===== src/rtl/alu_4.sv =====
// Four-bit add/sub/and/or ALU with a registered 5-bit result.
// Define ALU_4_FLAGS_EN to add a registered zero flag output.
module alu_4 (
  input  logic       clk,
  input  logic       rst,
  input  logic [3:0] a,
  input  logic [3:0] b,
  input  logic [1:0] opcode,
`ifdef ALU_4_FLAGS_EN
  output logic       zero,
`endif
  output logic [4:0] op
);

  localparam logic [1:0] OPC_ADD = 2'b00;
  localparam logic [1:0] OPC_SUB = 2'b01;
  localparam logic [1:0] OPC_AND = 2'b10;
  localparam logic [1:0] OPC_OR  = 2'b11;

  logic [4:0] op_d;
  logic [4:0] op_q;

  // Operands are zero-extended so bit 4 carries the carry-out (ADD) or borrow (SUB).
  always_comb begin
    op_d = 5'd0;
    unique case (opcode)
      OPC_ADD: op_d = {1'b0, a} + {1'b0, b};
      OPC_SUB: op_d = {1'b0, a} - {1'b0, b};
      OPC_AND: op_d = {1'b0, a & b};
      OPC_OR:  op_d = {1'b0, a | b};
      default: op_d = 5'd0;
    endcase
  end

  always_ff @(posedge clk) begin
    if (rst) begin
      op_q <= 5'd0;
    end else begin
      op_q <= op_d;
    end
  end

  assign op = op_q;

`ifdef ALU_4_FLAGS_EN
  logic zero_d;
  logic zero_q;

  // Flag describes the value being loaded into op_q, so both flops stay aligned.
  always_comb begin
    zero_d = (op_d == 5'd0);
  end

  always_ff @(posedge clk) begin
    if (rst) begin
      zero_q <= 1'b1;
    end else begin
      zero_q <= zero_d;
    end
  end

  assign zero = zero_q;
`endif

endmodule


===== config.mk =====
export PLATFORM = ihp-sg13g2
export DESIGN_NAME = alu_4
export DESIGN_NICKNAME = d
export VERILOG_FILES = /design/src/rtl/alu_4.sv
export SDC_FILE = /design/constraint.sdc
export NUM_CORES = 1
export LEC_CHECK = 0
export BUFFER_PORTS_ARGS = -buffer_cell sg13g2_buf_2
export CAP_MARGIN = 25
export CORE_AREA = 18 18 81 84
export CTS_BUF_LIST = sg13g2_buf_16
export DETAILED_ROUTE_END_ITERATION = 10
export DIE_AREA = 0 0 99 102
export PLACE_DENSITY_LB_ADDON = 0.05
export SYNTH_ARGS = -nofsm -noshare
export SYNTH_HDL_FRONTEND = slang
export SYNTH_SLANG_ARGS = --single-unit

===== constraint.sdc =====
create_clock -name clk -period 1.25 [get_ports clk]
set_clock_uncertainty 0.05 [all_clocks]
set_input_delay 0.0625 -clock clk [delete_from_list [all_inputs] [get_ports clk]]
set_output_delay 0.0625 -clock clk [all_outputs]
set_load 0.05 [all_outputs]

After elaboration in Yosys (flattened, before gate mapping)
Index checks and enable logic that the tools add are counted.
W data, S select, Z words.
{"block": "totals", "output_inout_bits": 5, "regBits": 5, "input_bits": 12}
{"block": "op_classes", "addsub": 2, "eq_ne": 3, "muxes": 1, "bitwise": 2, "n_reduce_logical": 1}
{"op": "$pmux W5 S4", "count": 1}
{"op": "$add A4 B4 Y5", "count": 1}
{"op": "$sub A4 B4 Y5", "count": 1}
{"op": "$and A4 B4 Y4", "count": 1}
{"op": "$eq A2 B2 Y1 const B", "count": 2}
{"op": "$or A4 B4 Y4", "count": 1}
{"op": "$eq A2 B1 Y1 const B", "count": 1}
{"op": "$logic_not A2 Y1", "count": 1}

Longest topological paths before layout
Gate-level depths: netlist of run 1.
{"block": "logic_depth", "depth_word": 2, "ltp_mapped": 6, "mapped_depth_nobuf": 6}

Least setup slack after synthesis of run 1
OpenSTA, ideal clock, no wires.
{"block": "synth_timing", "path_kind": "in2reg", "from": "input port opcode[1]", "to": "register op_q[4], in the netlist op[4]", "stages": 6, "required_time_ns": 1.062, "path_buffers": 0, "t_arrival_ns": 0.760, "path_slack_ns": 0.301, "path_cell_list": "nand2b_1 a21oi_1 a221oi_1 nand2_1 a21o_1 a221oi_1"}
{"block": "synth_via", "elab_chain_len": 2, "elab_cells_between_ends": 5, "cone_classes": "eq/ne: 3; mux: 1; reduce/logical: 1"}
{"element": "start: declaration", "line": "8", "source": "input logic [1:0] opcode,"}
{"element": "$eq A2 B2 Y1, or another cell as far along", "line": "26", "source": "unique case (opcode)"}
{"element": "$pmux W5 S4 (*)", "line": "26"}
{"element": "end signal: assignment", "line": "39", "source": "op_q <= op_d;"}
{"element": "end: declaration", "line": "21", "source": "logic [4:0] op_q;"}
Mark *: on every way between the ends. The rest lies on a longest branch, timed or not.
A chain may end at the register's enable or synchronous reset.

Worst setup path in the final report of run 1
Ends and elaborated chain as after synthesis.

==> impl_metrics.tcl, run 1 <==
set metrics [dict create \
    max_cap_violations 0 \
    largest_reg_flops 5 \
    wirelength_um 1860 \
    layout.cells.non_filler 92 \
    tapCellCount 0 \
    synth_mux_area_frac 0 \
    clkSlewWorstSetupHoldPaths_ps 20 \
    worst-path-max-fanout 7 \
    final_common_cell "buf_2" \
    tns_ps 0 \
    cp-start-kind "input pin" \
    via_count 518 \
    fin_crit_ps 1080 \
    critPathCaptureType "flip-flop" \
    tightest_slew_ps 262 \
    synth.distinct_cells 24 \
    drive_above_1_share 0.228 \
    synth_comb_area_leader "simple AND/OR/NAND/NOR gates" \
    synth_xor_area_frac 0.0688 \
    hp-start "rst" \
    synthSimpleGateAreaFrac 0.342 \
    synth_compound_area_frac 0.254 \
    crit_required_ps 1170 \
    ys_ff_latch 5 \
    fin_crit_sh 0.863 \
    status "finished clean" \
    syn2layout_area_growth_pct 39.1 \
    viasPerCell 5.63 \
    slew_viol_final 0 \
    postCtsSetupRepairBufs 0 \
    ys_warn_count 1 \
    dp_cells 88 \
    ys_top_cells_by_area "dfrbpq_1 29%, a21oi_1 7.5%, a21o_1 6.0%" \
    fmax_mhz 927 \
    antenna_found_initial 0 \
    synth_area_um2 844 \
    cts-hold-fix-buffers 0 \
    setup_viol 0 \
    portBuffers 16 \
    drt_pass1_iterations 4 \
    hpwlAfterDp_um 1550 \
    grt_pass1_wl_um 3030 \
    rows 17 \
    cp-startpoint "opcode[1]" \
    fin_nets 105 \
    cts_sinks 5 \
    leakage_nw 183 \
    metal3_length_um 920 \
    yosysSeqAreaShare 0.290 \
    wl_metal2_um 937 \
    start_util 0.210 \
    grt_pass1_vias 566 \
    syn_area_per_cell_um2 12.8 \
    drtIter0Drc 23 \
    worst-setup-path-type "in2reg" \
    clockRootBuffer "buf_16" \
    hold_violations 0 \
    numCtsBuffers 3 \
    pin_count 17 \
    cp_data_arrival_time_ps 1000 \
    ir_drop_mv 0.713 \
    final_cell_mix "16 x buf_2, 7 x a21oi_1, 6 x nand2_1" \
    overflow 0 \
    hold_path_class "in2reg" \
    antennaDiodeCount 0 \
    wl_per_cell_um 20.2 \
    fin_util 0.293 \
    cts_max_level 1 \
    track_usage 0.0276 \
    relSlewSlack 0.895 \
    syn_inst 66 \
    dieArea_um2 10100 \
    coreArea_um2 4010 \
    die_w_um 99 \
    die_h_um 102 \
    metal4_length_um 4 \
    yosysTopAreaCell "dfrbpq_1" \
    drv_fanout 0 \
    grt_max_degree 9 \
    gp_congestion 0.471 \
    power_uw 790 \
    cts_resized 0 \
    synth_top_cell_area_share 0.290 \
    rsz0062_at_grt "no" \
    cts_tree "built" \
    drc_errors 0 \
    power_density_nw_per_um2 673 \
    cts_max_path_buffers 2 \
    ant_nets 0 \
]
## per-layer routing
layer / up-vias / share of wire / track usage
Metal5: - / 0 / 0
Metal4: 0 / 0.0021 / 0
Metal3: 2 / 0.49 / 0.0494
Metal2: 228 / 0.50 / 0.0621
Metal1: 288 / - / -
## where the power goes
group	internal [mW]	switching, mW	total, mW
clock network	0.350	0.0742	0.425
logic	0.0508	0.0787	0.130
registers	0.234	0.00174	0.235
total	0.635	0.155	0.790
## final cells by class
| class | count | area, um^2 |
|---|---|---|
| Clock buffer | 3 | 136 |
| Clock inverter | 1 | 5.44 |
| Fill cell | 280 | 2840 |
| Inverter | 4 | 23.6 |
| Multi-Input combinational cell | 55 | 561 |
| Sequential cell | 5 | 245 |
| Tie cell | 5 | 36.3 |
| Timing Repair Buffer | 19 | 167 |
## path summary, 6_finish.rpt
kind / endpoint / slack [ps] / cells after the start
setup / recovery: op[4] / 170 / 7
hold / removal: op[0] / 60 / 2
## cells by family (layout without fill, tap and decap cells)
family | after synthesis | in the layout
AO/OA/AOI/OAI | 20 | 20
XOR/XNOR | 4 | 4
buffers and inverters | 5 | 27
flip-flops | 5 | 5
other | 1 | 5
AND/OR/NAND/NOR | 31 | 31
## critical path, stage by stage
cell and delay [ps]:
buf_2 100, nand2b_1 90, a21oi_1 70, a221oi_1 250, nand2_1 160, a21o_1 150, a221oi_1 130
## synthesized netlist by cell type
cell	number
tiehi	1
or3_1	1
a22oi_1	1
dfrbpq_1	5
inv_1	3
buf_1	1
and4_1	1
nand2b_1	4
nand2_1	6
inv_2	1
xnor2_1	2
a221oi_1	3
a21o_1	4
a21oi_1	7
nor2_1	4
nand3b_1	1
o21ai_1	5
nor3_1	4
or2_1	2
xor2_1	2
and3_1	1
nor2b_2	1
and2_1	3
nor4_1	3
## stage by stage
| step | setup slack (ps) | hold slack (ps) | cell area [um^2] |
|---|---|---|---|
| floorplan | 301 | 68.3 | 873 |
| global route | 60.4 | 79.0 | 1170 |
| global placement | 52.0 | 190 | 1030 |
| CTS | 175 | 65.3 | 1170 |
| detailed placement | 52.0 | 188 | 1030 |
| finish | 171 | 62.0 | 1170 |
Note: power is estimated with default switching activity, not from simulation.
==> run 2, diff against run 1 <==
--- a/config.mk
+++ b/config.mk
@@ -11,6 +11,7 @@
 export CTS_BUF_LIST = sg13g2_buf_16
 export DETAILED_ROUTE_END_ITERATION = 10
 export DIE_AREA = 0 0 99 102
+export MAX_ROUTING_LAYER = Metal4
 export PLACE_DENSITY_LB_ADDON = 0.05
 export SYNTH_ARGS = -nofsm -noshare
 export SYNTH_HDL_FRONTEND = slang
==> run 2 against run 1 <==
Net effect:
- wire length rose by 0.11%
- clock power barely moved
- combinational power barely moved
- first-iteration DRC count is the same
- global-route usage increased by 1.1 points
- total power is essentially flat
- critical path type unchanged
- critical endpoint unchanged
- highest routed layer unchanged
==> impl_metrics.tcl, run 2 (synthesized netlist as in run 1, its figures left out) <==
set metrics [dict create \
    status "finished clean" \
    postPlaceCellArea_um2 1030 \
    tapCellCount 0 \
    wl_per_cell_um 20.3 \
    power_density_nw_per_um2 673 \
    viasPerCell 5.63 \
    wirelength_um 1860 \
    via_count 518 \
    drv_fanout 0 \
    largest_reg_flops 5 \
    die_h_um 102 \
    design_area_um2 1170 \
    ir_drop_mv 0.711 \
    postCtsSetupRepairBufs 0 \
    cts_sinks 5 \
    drc_errors 0 \
    fin_crit_sh 0.861 \
    fmax_mhz 929 \
    relSlewSlack 0.898 \
    max_cap_violations 0 \
    drtIter0Drc 23 \
    worst-path-max-fanout 7 \
    antennaDiodeCount 0 \
    final_common_cell "buf_2" \
    dpl_worst_slack_ps 52.0 \
    tightest_slew_ps 257 \
    grt_max_degree 9 \
    clockRootBuffer "buf_16" \
    cts_max_level 1 \
    critPathCaptureType "flip-flop" \
    setup_viol 0 \
    leakage_nw 183 \
    grt_pass1_wl_um 3030 \
    cts_resized 0 \
    hpwlAfterDp_um 1550 \
    dieArea_um2 10100 \
    pin_count 17 \
    cp_data_arrival_time_ps 1000 \
    cts_tree "built" \
    worst_slack_ps 173 \
    ant_nets 0 \
    cp-start-kind "input pin" \
    start_util 0.210 \
    grt_pass1_vias 571 \
    syn2layout_area_growth_pct 39.1 \
    multi_input_area_um2 561 \
    fin_util 0.293 \
    overflow 0 \
    worst-setup-path-type "in2reg" \
    fin_crit_ps 1080 \
    slew_viol_final 0 \
    hp-start "rst" \
    tns_ps 0 \
    numCtsBuffers 3 \
    rsz0062_at_grt "no" \
    drive_above_1_share 0.228 \
    regArea_um2 245 \
    fillCellCount 280 \
    rows 17 \
    gp_congestion 0.583 \
    clkSlewWorstSetupHoldPaths_ps 20 \
    dp_cells 88 \
    die_w_um 99 \
    track_usage 0.0382 \
    coreArea_um2 4010 \
    hold_violations 0 \
    min_path_cells 2 \
    portBuffers 16 \
    hold_path_class "in2reg" \
    layout.cells.non_filler 92 \
    crit_required_ps 1170 \
    drt_pass1_iterations 2 \
    final_cell_mix "16 x buf_2, 7 x a21oi_1, 6 x nand2_1" \
    hold_path_end "op[0]" \
    fin_nets 105 \
    cts_max_path_buffers 2 \
    cts-hold-fix-buffers 0 \
    antenna_found_initial 0 \
]
==> run 2: cell counts in the layout (fill, tap and decap cells not counted) <==
Identical to the previous run, type by type.
==> run 2: how the worst max path moves through the flow <==
stage	from	endpoint	slack, ps	depth (start not counted)
2_1_floorplan	opcode[1]	op[4]	300	6
3_3_place_gp	opcode[1]	op[4]	50	7
3_5_place_dp	opcode[1]	op[4]	50	7
4_1_cts	opcode[1]	op[4]	170	7
5_1_grt	opcode[0]	op[3]	60	7
6_report	opcode[1]	op[4]	170	7
==> run 2: cell type report <==
class	count	area share
multi-input cells	55	0.478
flip-flops and latches	5	0.209
repair buffers	19	0.142
clock buffers	3	0.116
tie cells	5	0.0309
inverters	4	0.0201
clock inverters	1	0.00464
==> run 2: power breakdown <==
group	internal [mW]	switching (mW)
clock network	0.350	0.0743
registers	0.234	0.00174
logic	0.0508	0.0789
total	0.635	0.155
==> run 2: metrics by stage <==
step | hold slack, ps | power [mW]
after global routing | 79.0 | 0.818
after CTS | 65.3 | 0.796
final | 61.2 | 0.790
after global placement | 190 | 0.370
after detailed placement | 188 | 0.367
after floorplan | 68.3 | 0.321
==> run 2: per-layer routing <==
layer   track usage  up-vias  routed length (um)
Metal5            -        -                   0
Metal4            0        0                   2
Metal3       0.0494        2                 918
Metal2       0.0621      228                 943
Metal1            -      288                   -
==> run 2: worst max-delay path: stages <==
cell	delay (ps)
buf_2	100
nand2b_1	90
a21oi_1	60
a221oi_1	240
nand2_1	170
a21o_1	150
a221oi_1	130
==> run 3, diff against run 2 <==
--- a/config.mk
+++ b/config.mk
@@ -5,6 +5,7 @@
 export SDC_FILE = /design/constraint.sdc
 export NUM_CORES = 1
 export LEC_CHECK = 0
+export ABC_AREA = 1
 export BUFFER_PORTS_ARGS = -buffer_cell sg13g2_buf_2
 export CAP_MARGIN = 25
 export CORE_AREA = 18 18 81 84
@@ -13,6 +14,7 @@
 export DIE_AREA = 0 0 99 102
 export MAX_ROUTING_LAYER = Metal4
 export PLACE_DENSITY_LB_ADDON = 0.05
+export SKIP_LAST_GASP = 1
 export SYNTH_ARGS = -nofsm -noshare
 export SYNTH_HDL_FRONTEND = slang
 export SYNTH_SLANG_ARGS = --single-unit
==> run 3 against run 2 <==
Net effect:
- worst hold slack improved by 21 ps
- via count decreased by 15%
- non-clock buffer count decreased by 3
- total power increased by 0.93%
- global-route usage decreased by 0.59 points
- count of clock-buffer cells in the layout unchanged
- die area unchanged
==> impl_metrics.tcl, run 3 <==
set metrics [dict create \
    synth_area_um2 791 \
    worst-setup-path-type "in2reg" \
    rows 17 \
    ys_ff_latch 5 \
    viasPerCell 5.05 \
    path_common_cell "nand2_1" \
    hold_violations 0 \
    hold_path_class "in2reg" \
    wl_per_cell_um 18.5 \
    largest_reg_flops 5 \
    wirelength_um 1610 \
    worst_slack_ps 263 \
    ys_top_cells_by_count "13 x nand2_1, 9 x o21ai_1, 5 x dfrbpq_1, 5 x nand3_1" \
    drive_above_1_share 0.322 \
    yosysMostFrequentCell "nand2_1" \
    drt_pass1_iterations 4 \
    gp_congestion 0.581 \
    leakage_nw 188 \
    ant_nets 0 \
    crit_required_ps 1200 \
    die_w_um 99 \
    worst-path-max-fanout 5 \
    drtIter0Drc 11 \
    cts_sinks 5 \
    dieArea_um2 10100 \
    yosysSeqAreaShare 0.310 \
    critPathMaxStageDelay_ps 150 \
    max_cap_violations 0 \
    grt_pass1_vias 441 \
    ys_top_cells_by_area "dfrbpq_1 31%, nand2_1 12%, o21ai_1 10%" \
    slew_viol_final 0 \
    tapCellCount 0 \
    ir_drop_mv 0.453 \
    drv_fanout 0 \
    hpwlAfterDp_um 1430 \
    synth.distinct_cells 22 \
    power_density_nw_per_um2 720 \
    grt_pass1_wl_um 2480 \
    cp_data_arrival_time_ps 940 \
    cts_resized 0 \
    power_uw 797 \
    portBuffers 16 \
    tightest_slew_ps 161 \
    via_count 439 \
    crit_path_top_delay_cell "a21oi_1" \
    overflow 0 \
    coreArea_um2 4010 \
    numCtsBuffers 3 \
    metal4_length_um 11 \
    antenna_found_initial 0 \
    setup_viol 0 \
    synth_top_cell_area_share 0.310 \
    ys_warn_count 1 \
    drc_errors 0 \
    rsz0062_at_grt "no" \
    metal3_length_um 647 \
    tns_ps 0 \
    dpl_worst_slack_ps 130 \
    cts_max_path_buffers 2 \
    grt_max_degree 7 \
    antennaDiodeCount 0 \
    fin_crit_sh 0.789 \
    fin_nets 100 \
    fin_crit_ps 987 \
    clkSlewWorstSetupHoldPaths_ps 20 \
    postCtsSetupRepairBufs 0 \
    top_layer_used "Metal4" \
    status "finished clean" \
    pin_count 17 \
    wl_metal2_um 948 \
    syn2layout_area_growth_pct 39.9 \
    cp-start-kind "input pin" \
    cts-hold-fix-buffers 0 \
    critPathCaptureType "flip-flop" \
    synth_ff_type "dfrbpq_1" \
    cts_max_level 1 \
    final_common_cell "buf_2" \
    holdWs_ps 81.8 \
    syn_area_per_cell_um2 12.6 \
    track_usage 0.0323 \
    final_cell_mix "16 x buf_2, 13 x nand2_1, 9 x o21ai_1" \
    relSlewSlack 0.936 \
    cts_tree "built" \
    fmax_mhz 1010 \
    critical_path.cell_chain "buf_2 -> inv_4 -> nand2_2 -> nand3_1 -> a21oi_1 -> a21oi_2 -> nand2_2 -> nand3_1 -> nand2_1 -> nand2_1 -> nand2_1 -> nor2b_2" \
    start_util 0.197 \
    syn_inst 63 \
    die_h_um 102 \
    clockRootBuffer "buf_16" \
    yosysTopAreaCell "dfrbpq_1" \
]
-- run 3: critical path, delay by kind of cell --
| kind | cells | cell delay, ps |
|---|---|---|
| AND/OR/NAND/NOR | 8 | 520 |
| buffers and inverters | 2 | 140 |
| AO/OA/AOI/OAI | 2 | 220 |
-- run 3: cell families (layout without fill, tap and decap cells) --
kind of cell / count (synthesis) / count (layout) / share of synthesized area
other: 1 / 5 / 0.00918
AND/OR/NAND/NOR: 28 / 28 / 0.307
buffers and inverters: 7 / 27 / 0.0711
AO/OA/AOI/OAI: 18 / 18 / 0.229
XOR/XNOR: 4 / 4 / 0.0734
flip-flops: 5 / 5 / 0.310
-- run 3: layout make-up --
class,instances,area [um^2]
Clock inverter,1,5.44
Multi-Input combinational cell,50,483
Clock buffer,3,136
Inverter,7,56.2
Fill cell,283,2900
Timing Repair Buffer,16,145
Tie cell,5,36.3
Sequential cell,5,245
-- run 3: worst paths after layout --
check | startpoint | end | slack (ps) | cells past startpoint
worst min-delay path | rst | op[1] | 80 | 2
worst max-delay path | opcode[1] | op[4] | 260 | 12
-- run 3: report_power, final --
| group | switching (mW) | total, mW | internal [mW] |
|---|---|---|---|
| Clock | 0.0735 | 0.424 | 0.350 |
| Combinational | 0.0817 | 0.136 | 0.0538 |
| Sequential | 0.00185 | 0.238 | 0.236 |
-- run 3: routing by layer --
| metal | vias to the layer above | GRT usage |
|---|---|---|
| Metal3 | 2 | 0.0323 |
| Metal5 | - | - |
| Metal2 | 177 | 0.0644 |
| Metal4 | 0 | 0 |
| Metal1 | 260 | - |
-- run 3: metrics by stage --
stage           util  instances  cell area (um^2)
6_report       0.276         87              1110
5_1_grt        0.276         87              1110
4_1_cts        0.276         87              1110
3_5_place_dp   0.241         83               965
3_3_place_gp   0.241         83               965
2_1_floorplan      -         67               820
